### config.mk
export PLATFORM = asap7
export DESIGN_NAME = apb_master
export DESIGN_NICKNAME = d
export VERILOG_FILES = /design/src/rtl/apb_pkg.sv /design/src/rtl/apb_wait_timer.sv /design/src/rtl/apb_master.sv
export SDC_FILE = /design/constraint.sdc
export NUM_CORES = 1
export LEC_CHECK = 0
export ABC_AREA = 1
export BUFFER_PORTS_ARGS = -buffer_cell BUFx2_ASAP7_75t_R
export CAP_MARGIN = 30
export CORE_MARGIN = 1.2
export CORE_UTILIZATION = 55
export CORNER = TC
export DETAILED_ROUTE_END_ITERATION = 12
export GPL_ROUTABILITY_DRIVEN = 0
export PLACE_DENSITY = 0.9
export SYNTH_ARGS = -nofsm -noshare
export SYNTH_HDL_FRONTEND = slang
export SYNTH_SLANG_ARGS = --single-unit
### constraint.sdc
# times in ps, capacitances in fF
create_clock -name pclk -period 470 [get_ports pclk]
set_clock_uncertainty 5 [all_clocks]
set_input_delay 70.5 -clock pclk [delete_from_list [all_inputs] [get_ports pclk]]
set_output_delay 70.5 -clock pclk [all_outputs]
set_load 2 [all_outputs]
### src/rtl/apb_pkg.sv
// Shared types and defaults for the single-outstanding APB3 requester.
package apb_pkg;

  localparam int unsigned APB_ADDR_W = 32'd32;
  localparam int unsigned APB_DATA_W = 32'd32;

  localparam logic [1:0] ST_IDLE   = 2'd0;
  localparam logic [1:0] ST_SETUP  = 2'd1;
  localparam logic [1:0] ST_ACCESS = 2'd2;
  localparam logic [1:0] ST_RESP   = 2'd3;

  typedef enum logic [1:0] {
    IDLE   = ST_IDLE,
    SETUP  = ST_SETUP,
    ACCESS = ST_ACCESS,
    RESP   = ST_RESP
  } apb_state_e;

  typedef struct packed {
    logic                  write;
    logic [APB_ADDR_W-1:0] addr;
    logic [APB_DATA_W-1:0] wdata;
  } apb_req_t;

  typedef struct packed {
    logic [APB_DATA_W-1:0] rdata;
    logic                  err;
  } apb_rsp_t;

endpackage

### src/rtl/apb_wait_timer.sv
// Counts ACCESS cycles spent waiting for pready and flags when the limit is hit.
module apb_wait_timer #(
  parameter int unsigned TIMEOUT = 32'd16
) (
  input  logic pclk,
  input  logic presetn,
  input  logic clr_i,
  input  logic en_i,
  output logic expired_o
);

  localparam int unsigned CNT_W = (TIMEOUT > 32'd0) ? $clog2(TIMEOUT + 32'd1) : 32'd1;
  localparam logic [CNT_W-1:0] LIMIT   = CNT_W'(TIMEOUT);
  localparam logic [CNT_W-1:0] CNT_MAX = {CNT_W{1'b1}};

  logic [CNT_W-1:0] cnt_q;
  logic [CNT_W-1:0] cnt_d;

  // Next count: clear has priority, counting sticks at the top instead of wrapping
  always_comb begin
    cnt_d = cnt_q;
    if (clr_i) begin
      cnt_d = {CNT_W{1'b0}};
    end else if (en_i && (cnt_q != CNT_MAX)) begin
      cnt_d = cnt_q + CNT_W'(1'b1);
    end else begin
      cnt_d = cnt_q;
    end
  end

  // Counter register
  always_ff @(posedge pclk or negedge presetn) begin
    if (!presetn) begin
      cnt_q <= {CNT_W{1'b0}};
    end else begin
      cnt_q <= cnt_d;
    end
  end

  // A zero limit means the requester waits forever
  assign expired_o = (TIMEOUT != 32'd0) && (cnt_q == LIMIT);

endmodule

### src/rtl/apb_master.sv
// APB3 requester: one command in flight, SETUP/ACCESS sequencing, pready timeout.
module apb_master
  import apb_pkg::*;
#(
  parameter int unsigned ADDR_W  = APB_ADDR_W,
  parameter int unsigned DATA_W  = APB_DATA_W,
  parameter int unsigned TIMEOUT = 32'd16
) (
  input  logic              pclk,
  input  logic              presetn,
  input  logic              req_valid_i,
  output logic              req_ready_o,
  input  logic              req_write_i,
  input  logic [ADDR_W-1:0] req_addr_i,
  input  logic [DATA_W-1:0] req_wdata_i,
  output logic              rsp_valid_o,
  input  logic              rsp_ready_i,
  output logic [DATA_W-1:0] rsp_rdata_o,
  output logic              rsp_err_o,
  output logic [ADDR_W-1:0] paddr_o,
  output logic              psel_o,
  output logic              penable_o,
  output logic              pwrite_o,
  output logic [DATA_W-1:0] pwdata_o,
  input  logic [DATA_W-1:0] prdata_i,
  input  logic              pready_i,
  input  logic              pslverr_i
);

  apb_state_e        state_q, state_d;
  logic [ADDR_W-1:0] paddr_q, paddr_d;
  logic              pwrite_q, pwrite_d;
  logic [DATA_W-1:0] pwdata_q, pwdata_d;
  logic [DATA_W-1:0] rdata_q, rdata_d;
  logic              err_q, err_d;
  logic              req_ready_q, psel_q, penable_q, rsp_valid_q;
  logic              timer_clr_s, timer_en_s, expired_s;

  apb_wait_timer #(
    .TIMEOUT(TIMEOUT)
  ) u_wait_timer (
    .pclk     (pclk),
    .presetn  (presetn),
    .clr_i    (timer_clr_s),
    .en_i     (timer_en_s),
    .expired_o(expired_s)
  );

  // Transfer sequencing; APB inputs only matter while in ACCESS
  always_comb begin
    state_d     = state_q;
    paddr_d     = paddr_q;
    pwrite_d    = pwrite_q;
    pwdata_d    = pwdata_q;
    rdata_d     = rdata_q;
    err_d       = err_q;
    timer_clr_s = 1'b0;
    timer_en_s  = 1'b0;
    case (state_q)
      IDLE: begin
        if (req_valid_i) begin
          state_d     = SETUP;
          paddr_d     = req_addr_i;
          pwrite_d    = req_write_i;
          pwdata_d    = req_wdata_i;
          timer_clr_s = 1'b1;
        end else begin
          state_d = IDLE;
        end
      end
      SETUP: begin
        state_d = ACCESS;
      end
      ACCESS: begin
        if (pready_i) begin
          state_d = RESP;
          rdata_d = pwrite_q ? {DATA_W{1'b0}} : prdata_i;
          err_d   = pslverr_i;
        end else if (expired_s) begin
          state_d = RESP;
          rdata_d = {DATA_W{1'b0}};
          err_d   = 1'b1;
        end else begin
          state_d    = ACCESS;
          timer_en_s = 1'b1;
        end
      end
      RESP: begin
        if (rsp_ready_i) begin
          state_d = IDLE;
        end else begin
          state_d = RESP;
        end
      end
      default: begin
        state_d = IDLE;
      end
    endcase
  end

  // Handshake/select flags are registered from next state so no input reaches an output
  always_ff @(posedge pclk or negedge presetn) begin
    if (!presetn) begin
      state_q     <= IDLE;
      paddr_q     <= {ADDR_W{1'b0}};
      pwrite_q    <= 1'b0;
      pwdata_q    <= {DATA_W{1'b0}};
      rdata_q     <= {DATA_W{1'b0}};
      err_q       <= 1'b0;
      req_ready_q <= 1'b1;
      psel_q      <= 1'b0;
      penable_q   <= 1'b0;
      rsp_valid_q <= 1'b0;
    end else begin
      state_q     <= state_d;
      paddr_q     <= paddr_d;
      pwrite_q    <= pwrite_d;
      pwdata_q    <= pwdata_d;
      rdata_q     <= rdata_d;
      err_q       <= err_d;
      req_ready_q <= (state_d == IDLE);
      psel_q      <= (state_d == SETUP) || (state_d == ACCESS);
      penable_q   <= (state_d == ACCESS);
      rsp_valid_q <= (state_d == RESP);
    end
  end

  assign req_ready_o = req_ready_q;
  assign rsp_valid_o = rsp_valid_q;
  assign rsp_rdata_o = rdata_q;
  assign rsp_err_o   = err_q;
  assign paddr_o     = paddr_q;
  assign psel_o      = psel_q;
  assign penable_o   = penable_q;
  assign pwrite_o    = pwrite_q;
  assign pwdata_o    = pwdata_q;

endmodule
======== Word level (Yosys, flattened, before mapping) ========
Cells that the tools add are included.
word-level totals
  bits in registers ....................... 109
  input bits .............................. 103
operators by class
  reductions and logical operators ........ 8
  eq/ne operators ......................... 8
  multiplexer cells ....................... 17
  add/sub/neg operators ................... 1
operator list
  cell                                                  count
  two-way mux 32 bit                                    3
  two-way mux 1 bit                                     10
  two-way mux 5 bit                                     2
  equality test 2 bit (second input constant)           4
  case mux 2 bit (4 select lines)                       1
  adder 5 x 1 -> 5 bit (second input constant)          1
  equality test 5 bit (second input constant)           1
  != test 5 bit (second input constant)                 1
  equality test 2 x 1 -> 1 bit (second input constant)  2
  logical NOT 2 bit                                     2
  AND reduction 2 bit                                   2
  nonzero test 2 bit                                    2
  two-way mux 2 bit                                     1
  logical AND 1 bit                                     1
  logical OR 1 bit                                      1

======== Depth between registers and ports, before layout ========
Gate-level depths: netlist of the first run.
  depth after elaboration ................. 7
  mapped depth ............................ 8

======== Cells and area by module ========
Synthesis of the first run repeated with hierarchy kept, for this count alone.
unflattened totals
  cell total of the unflattened synthesis .. 557
  area total of the unflattened synthesis .. 78.747 µm²
by module, submodules not included
  module          area each (µm²)  times used  cells an instance  seq. area each (µm²)
  apb_master      73.629           1           521                39.424
  apb_wait_timer  5.118            1           36                 1.895

======== Worst setup path before layout of the first run ========
No wires, ideal clock.
  kind .................................... register to register
  start ................................... reg u_wait_timer.cnt_q[1]
  end ..................................... reg rdata_q[10] (netlist: rsp_rdata_o[10])
  path slack .............................. 219.1 ps
  required time ........................... 446.2 ps
  cell stages (with the launch flop) ...... 8
  buffers on the path ..................... 1
  period minus slack after synthesis ...... 250.9 ps
  arrival ................................. 227.1 ps
  path through ............................ DFFASRHQNx1 NAND2x2 NOR2x1 AOI21x1 NOR2x2 INVx5 BUFx6f AO21x2
between the ends
  longest elaborated chain between the ends .. 3
RTL lines
  what                                  RTL line              source
  start, declared                       apb_wait_timer.sv:16  logic [CNT_W-1:0] cnt_q;
  start signal, assigned                apb_wait_timer.sv:34  cnt_q <= {CNT_W{1'b0}};
  start signal, assigned                apb_wait_timer.sv:36  cnt_q <= cnt_d;
  equality test 5 bit                   apb_wait_timer.sv:41  assign expired_o = (TIMEOUT != 32'd0) && (cnt_q == LIMIT);
  nonzero test 2 bit (no source line)   -
  AND reduction 2 bit (no source line)  -
  end signal, assigned                  apb_master.sv:108     rdata_q <= {DATA_W{1'b0}};
  end signal, assigned                  apb_master.sv:119     rdata_q <= rdata_d;
  end, declared                         apb_master.sv:34      logic [DATA_W-1:0] rdata_q, rdata_d;
No other way between the ends.
A chain may end at the register's enable or synchronous reset.

======== Final worst setup path of the first run ========
  start ................................... reg state_q[1]
  end ..................................... reg paddr_q[13] (netlist: paddr_o[13])
between the ends
  longest elaborated chain between the ends .. 2
RTL lines
  what                                  RTL line           source
  start, declared                       apb_master.sv:30   apb_state_e state_q, state_d;
  start signal, assigned                apb_master.sv:115  state_q <= state_d;
  logical NOT 2 bit                     apb_master.sv:59   case (state_q)
  AND reduction 2 bit (no source line)  -
  end signal, assigned                  apb_master.sv:105  paddr_q <= {ADDR_W{1'b0}};
  end signal, assigned                  apb_master.sv:116  paddr_q <= paddr_d;
  end, declared                         apb_master.sv:31   logic [ADDR_W-1:0] paddr_q, paddr_d;
No other way between the ends.

==> results of run 1 <==
[cell families (layout without fill, tap and decap cells)]
logic type	count (synthesis)	in the layout	synth area share, %
AND/OR/NAND/NOR	129	129	17.4
flip-flops	109	109	57.8
buffers and inverters	143	337	10.5
other	1	109	0.0612
XOR/XNOR	2	2	0.449
AO/OA/AOI/OAI	105	105	13.7
[layout by cell type, fill, tap and decap left out, types with 7 or more instances in the layout]
master,netlist,final
BUFx2_ASAP7_75t_R,22,203
INVx1_ASAP7_75t_R,112,112
DFFASRHQNx1_ASAP7_75t_R,109,109
TIEHIx1_ASAP7_75t_R,1,109
NOR2x1_ASAP7_75t_R,74,74
AO21x1_ASAP7_75t_R,68,68
AND4x1_ASAP7_75t_R,31,31
AO21x2_ASAP7_75t_R,30,30
BUFx4_ASAP7_75t_R,0,9
NAND2x1_ASAP7_75t_R,7,7
[cell type report]
class                   count  area [sq um]
flip-flops and latches    109          41.3
fillers                   623          32.0
multi-input cells         236          22.6
repair buffers            208          15.6
inverters                 114          5.07
tie cells                 109          4.77
well taps                  82          2.39
clock buffers              12          1.53
clock inverters             3         0.306
[cells in the mapped netlist, types with 2 or more instances]
cell type	instances
AO21x1_ASAP7_75t_R	68
AND2x2_ASAP7_75t_R	3
BUFx2_ASAP7_75t_R	22
NOR2x2_ASAP7_75t_R	3
INVx1_ASAP7_75t_R	112
NOR2x1_ASAP7_75t_R	74
BUFx6f_ASAP7_75t_R	4
OAI21x1_ASAP7_75t_R	4
AND3x1_ASAP7_75t_R	3
NAND2x1_ASAP7_75t_R	7
DFFASRHQNx1_ASAP7_75t_R	109
AND4x1_ASAP7_75t_R	31
AO21x2_ASAP7_75t_R	30
OA21x2_ASAP7_75t_R	2
BUFx3_ASAP7_75t_R	3
NAND3x1_ASAP7_75t_R	4
[power groups by stage]
stage	combinational [W]	clock, W	sequential, W
CTS	0.000642	0.000156	0.000527
finish	0.000641	0.000155	0.000527
global route	0.000671	0.000163	0.000534
detailed placement	0.000639	0	0.000535
global placement	0.000629	0	0.000532
floorplan	0.000471	0	0.000521
[through the flow]
stage	utilization, %	setup slack, ps	std cells	power [W]	area [sq um]
final	74.5	111	873	0.00132	93.5
after global routing	74.5	145	873	0.00137	93.5
after CTS	74.5	160	873	0.00132	93.5
after detailed placement	73.1	167	858	0.00117	91.7
after global placement	73.1	174	858	0.00116	91.7
after floorplan	-	219	597	0.000992	76.2
[worst max-delay path: stages (launching register included)]
cell and delay [ps]:
DFFASRHQNx1_ASAP7_75t_R 75, AND3x1_ASAP7_75t_R 66, BUFx24_ASAP7_75t_R 49, NOR2x1_ASAP7_75t_R 37, AO21x1_ASAP7_75t_R 30
[routing by layer]
layer  global-route usage (%)  vias up  routed length (microns)
M3                       20.4      416                      777
M1                          -     1989                        -
M4                       3.32      157                      161
M5                       6.83        2                      164
M2                       19.8     2745                      498
M6                          0        2                        0
M7                          0        -                        0
[path summary, 6_finish.rpt]
check / from / endpoint / slack, ps / cells after the start
setup / recovery: state_q[1] / paddr_o[13] / 111 / 4
hold / removal: req_wdata_i[2] / pwdata_o[2] / 13 / 2
setup reg to reg: state_q[1] / paddr_o[13] / 111 / 4
hold reg to reg: u_wait_timer.cnt_q[3] / u_wait_timer.cnt_q[3] / 58 / 1
max in group asynchronous: presetn / pwdata_o[13] / 294 / 2
min in group asynchronous: presetn / rsp_rdata_o[8] / 17 / 1
[registers in the layout, indices dropped and copies added, names as in the netlist]
| signal | count |
|---|---|
| paddr_o | 32 |
| pwdata_o | 32 |
| rsp_rdata_o | 32 |
| u_wait_timer.cnt_q | 5 |
| state_q | 2 |
| penable_o | 1 |
| psel_o | 1 |
| pwrite_o | 1 |
| req_ready_o | 1 |
| rsp_err_o | 1 |
| rsp_valid_o | 1 |
==> out/results.md, run 1 <==
### Run status
* completed — run status

### Worst setup path
* 414 ps — Worst Path Arrival
* flop — Crit. End Element
* flop to flop — CP Class
* 525 ps — WP data required
* flop — kind of start point of the critical path
* 125 — highest net fanout along the worst path

### Global routing
* 10.2% — GRT Overall Usage
* 2510 microns — first-pass GRT wire length
* 5,130 — vias in the first global route
* 126 — pin count of the biggest net entering global routing
* 0 — grt ovf

### STA
* false — setup repair after global routing missed its margin
* 10.9% — worst slew slack as a fraction of its limit
* 76.4% — Tcrit/Tclk final
* 0 ps — final total negative setup slack
* 0 — Setup violations, final
* 12.8 ps — smallest hold slack
* 359 ps — shortest period the worst path allows
* 0 — final slew viol count
* 2.78 GHz — maximum frequency from static timing analysis
* 285 ps — Slew @ Worst Pin
* 0 — count of endpoints failing hold in the final timing report

### CTS
* 0 — Gates resized, CTS repair
* 9 — number of buffers created by CTS
* built — TritonCTS clock tree
* 3 — H-Tree Depth
* BUFx4_ASAP7_75t_R — clk root buf
* 109 — # clock sinks
* 2 — buffer depth of the longest clock path
* 0 — number of buffers inserted by post-CTS setup repair
* 0 — CTS hold repair buffers
* 32 ps — clock slew at reported path FFs
* 66 ps — worst-skew pair later-pin latency

### Finish
* 33.8% — share of final-layout standard cells stronger than drive strength 1
* 30.9% — signed area change from the synthesized netlist to the final layout
* 890 — number of nets in the finished design
* 0 — number of antenna diodes

### Power
* 38.8% — switching power as a share of total power
* 14,100 nW/um^2 — Power per Cell Area
* 11.7% — Clock power frac
* 0.000810 W — Internal Dissipation
* 0.000513 W — net switching power
* 4.85 mV — VDD IR max
* 39.8% — relative contribution of sequential cells to total power
* 48.5% — part of the power in combinational logic
* 58.2 nW — static leakage

### Synthesis
* 1 — yosys warns
* 489 — number of cells produced by synthesis
* 0.146 sq um — synthesized area divided by synthesized cell count
* 109 — synthesized flop and latch total
* 57.8% — proportion of synthesized chip area in sequential cells
* 57.8% — share of the synthesized area in the top cell type
* DFFASRHQNx1_ASAP7_75t_R — top_reg_cell synth
* 71.5 sq um — post-synth design cell area
* 26 — Unique masters post-synth
* DFFASRHQNx1_ASAP7_75t_R 58%, NOR2x1_ASAP7_75t_R 9.1%, AO21x1_ASAP7_75t_R 8.3% — top cells by area in the synthesized netlist
* DFFASRHQNx1_ASAP7_75t_R — cell type with the largest total area after synthesis
* 100% — share of flip-flops with an asynchronous set or reset after synthesis

### Routing
* 6.08 — via density per instance
* 0 — remaining design rule violation count
* 1600 microns — drt total wl
* 4 — first-pass iteration count of the detailed router
* 0 — Post-DRT Antenna Nets
* 1.84 microns — routed wire length per instance
* 5,311 — Vias
* 181 — DRC marker count from the first detailed-route iteration

### Placed design
* 1250 microns — half-perimeter wire length after placement
* 204 — Port Buffers

### Hold path
* input pin to flop — worst min-delay path class

### Die
* 126 sq um — core region area
* 41 — number of placement rows
* 56.9% — starting density of the core
* 13.8 microns — Die X-Extent
* 205 — top-level port count
* 13.8 microns — Vert. Die Dim
* 190 sq um — area enclosed by the die boundary

### Job
* 0 — max-cap check violation count

Note: power is estimated with default switching activity, not from simulation.
==> inputs of run 2 (changes only) <==
CORE_UTILIZATION = 51   (was 55)
PLACE_DENSITY = 0.85   (was 0.9)
clock period = 340 ps   (was 470 ps; I/O delays follow)
==> run 2 against run 1 <==
- clock-buffer cell count is the same
- utilization shrank 2.4 points
- maximum frequency up 26%
- largest power group unchanged
- global-route usage is 0.30 points lower
- sequential cell count did not move
- design area rose by 5.4%
- final cell count rose by 8.6%
==> out/results.md, run 2 (same netlist as run 1, synthesis figures left out) <==
### Run status
* completed — run status

### Power
* 62.6 nW — static leakage
* 18,600 nW/um^2 — Power per Cell Area
* 0.00112 W — Internal Dissipation
* 40.0% — relative contribution of sequential cells to total power
* 39.0% — switching power as a share of total power
* 48.9% — part of the power in combinational logic
* 11.1% — Clock power frac
* 8.20 mV — VDD IR max
* 0.000714 W — net switching power

### Finish
* 612 — Filler Cells Inserted
* 270 x BUFx2_ASAP7_75t_R, 112 x INVx1_ASAP7_75t_R, 109 x DFFASRHQNx1_ASAP7_75t_R, 109 x TIEHIx1_ASAP7_75t_R, 74 x NOR2x1_ASAP7_75t_R — leading cell types in the layout, fill and taps excluded
* 41.3 sq um — area used by sequential logic in the layout
* BUFx2_ASAP7_75t_R — most common library cell in the layout ignoring fill and taps
* 960 — number of nets in the finished design
* 948 — final std cells w/o fill
* 38.0% — signed area change from the synthesized netlist to the final layout
* 22.6 sq um — area of the multi-input gates
* 0 — number of antenna diodes
* 39.2% — share of final-layout standard cells stronger than drive strength 1

### Global routing
* 68 — pin count of the biggest net entering global routing
* 19.7% — global-route M2 utilization
* M3 — busiest metal layer after global routing
* 0 — grt ovf
* 20.1% — M3 usage
* 3.20% — M4 usage
* 2550 microns — first-pass GRT wire length
* 9.85% — GRT Overall Usage
* 5,473 — vias in the first global route

### CTS
* built — TritonCTS clock tree
* 31 ps — clock slew at reported path FFs
* 0 — Gates resized, CTS repair
* 109 — # clock sinks
* 3 — H-Tree Depth
* 0 — number of buffers inserted by post-CTS setup repair
* BUFx4_ASAP7_75t_R — clk root buf
* 9 — number of buffers created by CTS
* 66 ps — worst-skew pair later-pin latency
* 2 — buffer depth of the longest clock path

### STA
* 3.52 GHz — maximum frequency from static timing analysis
* 0 ps — final total negative setup slack
* 0 — final slew viol count
* 174 ps — Slew @ Worst Pin
* 83.7% — Tcrit/Tclk final
* 284 ps — shortest period the worst path allows
* 0 — count of endpoints failing hold in the final timing report
* false — setup repair after global routing missed its margin
* 45.6% — worst slew slack as a fraction of its limit
* 0 — Setup violations, final

### Routing
* 5.97 — via density per instance
* 137 — DRC marker count from the first detailed-route iteration
* 1650 microns — drt total wl
* 0 — remaining design rule violation count
* 4 — first-pass iteration count of the detailed router
* 0 — Post-DRT Antenna Nets
* 5,655 — Vias
* 1.74 microns — routed wire length per instance

### Die
* 205 — top-level port count
* 43 — number of placement rows
* 137 sq um — core region area
* 14.2 microns — Die X-Extent
* 203 sq um — area enclosed by the die boundary
* 14.2 microns — Vert. Die Dim
* 52.3% — starting density of the core

### Worst setup path
* flop — kind of start point of the critical path
* 56 ps — register-to-register setup slack
* 329 ps — Worst Path Arrival
* flop — Crit. End Element
* 385 ps — WP data required
* flop to flop — CP Class
* 31 — highest net fanout along the worst path

### Placed design
* 866 — Cells after DPL
* 204 — Port Buffers
* 1220 microns — half-perimeter wire length after placement

### Hold path
* input pin to async pin — worst min-delay path class

### Job
* 0 — max-cap check violation count

## run 2: worst paths after layout
path                                  startpoint                     to  cells past startpoint
max                        u_wait_timer.cnt_q[0]         rsp_rdata_o[9]                      6
min                                      presetn        rsp_rdata_o[15]                      2
max reg2reg                u_wait_timer.cnt_q[0]         rsp_rdata_o[9]                      6
min reg2reg                u_wait_timer.cnt_q[3]  u_wait_timer.cnt_q[3]                      1
max in group asynchronous                presetn            pwdata_o[2]                      3
min in group pclk                    prdata_i[0]         rsp_rdata_o[0]                      3
## run 2: layer usage
| layer | routed length, microns | share of wire [%] | vias to the layer above |
|---|---|---|---|
| M2 | 493 | 30 | 2912 |
| M6 | 0 | 0 | 0 |
| M3 | 789 | 48 | 472 |
| M5 | 153 | 9.3 | 2 |
| M4 | 209 | 13 | 139 |
| M7 | 0 | 0 | - |
| M1 | - | - | 2130 |
## run 2: final cells by class
| class | count | share of cell area (%) |
|---|---|---|
| tie | 109 | 4.83 |
| sequential | 109 | 41.9 |
| multi-input combinational | 236 | 22.9 |
| timing repair buffer | 278 | 20.9 |
| clock buffer | 12 | 1.42 |
| inverter | 114 | 5.14 |
| tap | 86 | 2.54 |
| clock inverter | 4 | 0.355 |
## run 2: metrics by stage
step                setup WS, ps  total power [W]  util, %  hold WS (ps)  area, sq um
finish                      55.6          0.00183     72.2          4.39         98.6
detailed placement          66.1          0.00162     67.4          57.4         92.1
global placement            72.3          0.00161     67.4          56.0         92.1
floorplan                   89.1          0.00137        -          19.3         76.2
global route                46.7          0.00190     72.2          3.68         98.6
CTS                         58.1          0.00183     72.2          6.54         98.6
## run 2: worst max-delay path, cell delays in order, from the launching register on
cell and delay, ps:
DFFASRHQNx1_ASAP7_75t_R 93, NAND2x2_ASAP7_75t_R 23, NOR2x1_ASAP7_75t_R 17, AOI21x1_ASAP7_75t_R 30, NOR2x2_ASAP7_75t_R 32, INVx5_ASAP7_75t_R 31, AO21x2_ASAP7_75t_R 28
## run 2: power groups by stage
| stage | sequential [W] | combinational, W | clock [W] |
|---|---|---|---|
| after floorplan | 0.000721 | 0.000651 | 0 |
| after global placement | 0.000740 | 0.000867 | 0 |
| after detailed placement | 0.000742 | 0.000879 | 0 |
| after CTS | 0.000732 | 0.000895 | 0.000207 |
| after global routing | 0.000742 | 0.000940 | 0.000217 |
| final | 0.000732 | 0.000895 | 0.000204 |
## run 2: timing repair
action / in CTS / in global routing
hold endpoints to repair: 74 / 0
hold buffers: 66 / 0
endpoints found under the setup margin: 0 / 0
==> inputs of run 3 (changes only) <==
clock period = 263 ps   (was 340 ps; I/O delays follow)
==> run 3 against run 2 <==
- global-route usage grew 1.5 points
- combinational power grew 40%
- maximum frequency grew 9.5%
- critical endpoint is now paddr_o[1]
- sequential cell count unchanged
- wire length is 20% higher
- design area rose by 8.6%
- largest cell class unchanged
- final cell count is 12% higher
- sequential share of layout area fell by 3.3 points
==> out/results.md, run 3 (same netlist as run 1, synthesis figures left out) <==
### Worst setup path
* 3 ps — register-to-register setup slack
* 4 — number of cells on the worst reg-to-reg path
* paddr_o[1] — worst setup path end
* 320 ps — WP data required
* 317 ps — Worst Path Arrival
* flop — kind of start point of the critical path
* paddr_o[1] — r2r endpoint
* state_q[1] — startpoint of the most critical register-to-register path
* flop — Crit. End Element
* flop to flop — CP Class
* 76 — highest net fanout along the worst path
* state_q[1] — timing startpoint of the critical path

### STA
* 0 — count of endpoints failing hold in the final timing report
* 260 ps — shortest period the worst path allows
* 60.5% — worst slew slack as a fraction of its limit
* 98.7% — Tcrit/Tclk final
* 0 — Setup violations, final
* 0 — final slew viol count
* 3.85 GHz — maximum frequency from static timing analysis
* 126 ps — Slew @ Worst Pin
* 0 ps — final total negative setup slack

### Routing
* 6,365 — Vias
* 0 — Post-DRT Antenna Nets
* 0 — remaining design rule violation count
* 4 — first-pass iteration count of the detailed router
* 1980 microns — drt total wl
* 6.02 — via density per instance
* 144 — DRC marker count from the first detailed-route iteration
* 1.87 microns — routed wire length per instance

### Job
* 0 — max-cap check violation count

### Hold path
* input pin to async pin — worst min-delay path class

### Die
* 14.2 microns — Vert. Die Dim
* 52.3% — starting density of the core
* 14.2 microns — Die X-Extent
* 137 sq um — core region area
* 205 — top-level port count
* 43 — number of placement rows
* 203 sq um — area enclosed by the die boundary

### Placed design
* 204 — Port Buffers
* 873 — Cells after DPL
* 1260 microns — half-perimeter wire length after placement

### Finish
* BUFx2_ASAP7_75t_R — most common library cell in the layout ignoring fill and taps
* 371 x BUFx2_ASAP7_75t_R, 112 x INVx1_ASAP7_75t_R, 109 x DFFASRHQNx1_ASAP7_75t_R, 109 x TIEHIx1_ASAP7_75t_R, 74 x NOR2x1_ASAP7_75t_R — leading cell types in the layout, fill and taps excluded
* 1,070 — number of nets in the finished design
* 46.1% — share of final-layout standard cells stronger than drive strength 1
* 49.9% — signed area change from the synthesized netlist to the final layout
* 1,058 — final std cells w/o fill
* 0 — number of antenna diodes

### CTS
* 31 ps — clock slew at reported path FFs
* 3 — H-Tree Depth
* 67 ps — worst-skew pair later-pin latency
* 2 — buffer depth of the longest clock path
* built — TritonCTS clock tree
* BUFx4_ASAP7_75t_R — clk root buf
* 9 — number of buffers created by CTS
* 109 — # clock sinks

### Power
* 10.5 mV — VDD IR max
* 71.5 nW — static leakage
* 22,900 nW/um^2 — Power per Cell Area

### Global routing
* 2900 microns — first-pass GRT wire length
* 6,141 — vias in the first global route
* 77 — pin count of the biggest net entering global routing
* 11.3% — GRT Overall Usage
* 0 — grt ovf

### Run status
* completed — run status

[run 3: how the worst min path moves through the flow]
stage	startpoint	to	slack, ps	depth (start not counted)
global placement	presetn	rsp_rdata_o[12]	48	1
floorplan	presetn	req_ready_o	8	0
finish	presetn	req_ready_o	8	4
CTS	req_addr_i[12]	paddr_o[12]	0.2	3
detailed placement	presetn	rsp_rdata_o[12]	49	1
global route	pslverr_i	rsp_err_o	3	3
[run 3: repair_timing]
| action | 4_1_cts | 5_1_grt |
|---|---|---|
| setup buffers | 0 | 1 |
| resized for setup | 0 | 4 |
| hold endpoints to repair | 122 | 27 |
| hold buffers | 140 | 27 |
| endpoints found under the setup margin | 0 | 32 |
[run 3: worst max-delay path, stage by stage, from the launching register on]
cell                     delay, ps
DFFASRHQNx1_ASAP7_75t_R         75
AND3x1_ASAP7_75t_R              48
BUFx24_ASAP7_75t_R              37
NOR2x1_ASAP7_75t_R              24
AO21x1_ASAP7_75t_R              28
[run 3: per-stage QoR]
step / setup slack [ps] / utilization, % / hold slack, ps / cell area (sq um) / power, W
floorplan: 12.1 / - / 7.78 / 76.2 / 0.00177
global placement: 15.8 / 68.0 / 48.3 / 93.0 / 0.00210
detailed placement: 8.76 / 68.0 / 48.9 / 93.0 / 0.00212
CTS: 2.36 / 76.8 / 0.179 / 105 / 0.00242
global route: -2.59 / 78.4 / 3.37 / 107 / 0.00254
finish: 3.29 / 78.4 / 8.19 / 107 / 0.00246
[run 3: power by group]
group | switching, W | total, W | internal (W)
Combinational | 0.000654 | 0.00125 | 0.000595
Sequential | 0.000152 | 0.000939 | 0.000788
Clock | 0.000162 | 0.000267 | 0.000105
[run 3: cell type report]
| cell class | count | area (sq um) |
|---|---|---|
| multi-input cells | 236 | 22.6 |
| fillers | 537 | 29.5 |
| repair inverters | 1 | 0.0875 |
| tie cells | 109 | 4.77 |
| clock buffers | 12 | 1.40 |
| inverters | 114 | 5.09 |
| repair buffers | 387 | 29.0 |
| well taps | 86 | 2.51 |
| clock inverters | 4 | 0.350 |
| flip-flops and latches | 109 | 41.3 |
[run 3: routing by layer]
metal / GRT usage, % / routed length, microns / up-vias
M1: - / - / 2350
M2: 21.3 / 555 / 3305
M3: 25.3 / 1040 / 550
M4: 3.28 / 229 / 160
M5: 5.49 / 154 / 0
M6: 0 / 0 / 0
M7: 0 / 0 / -
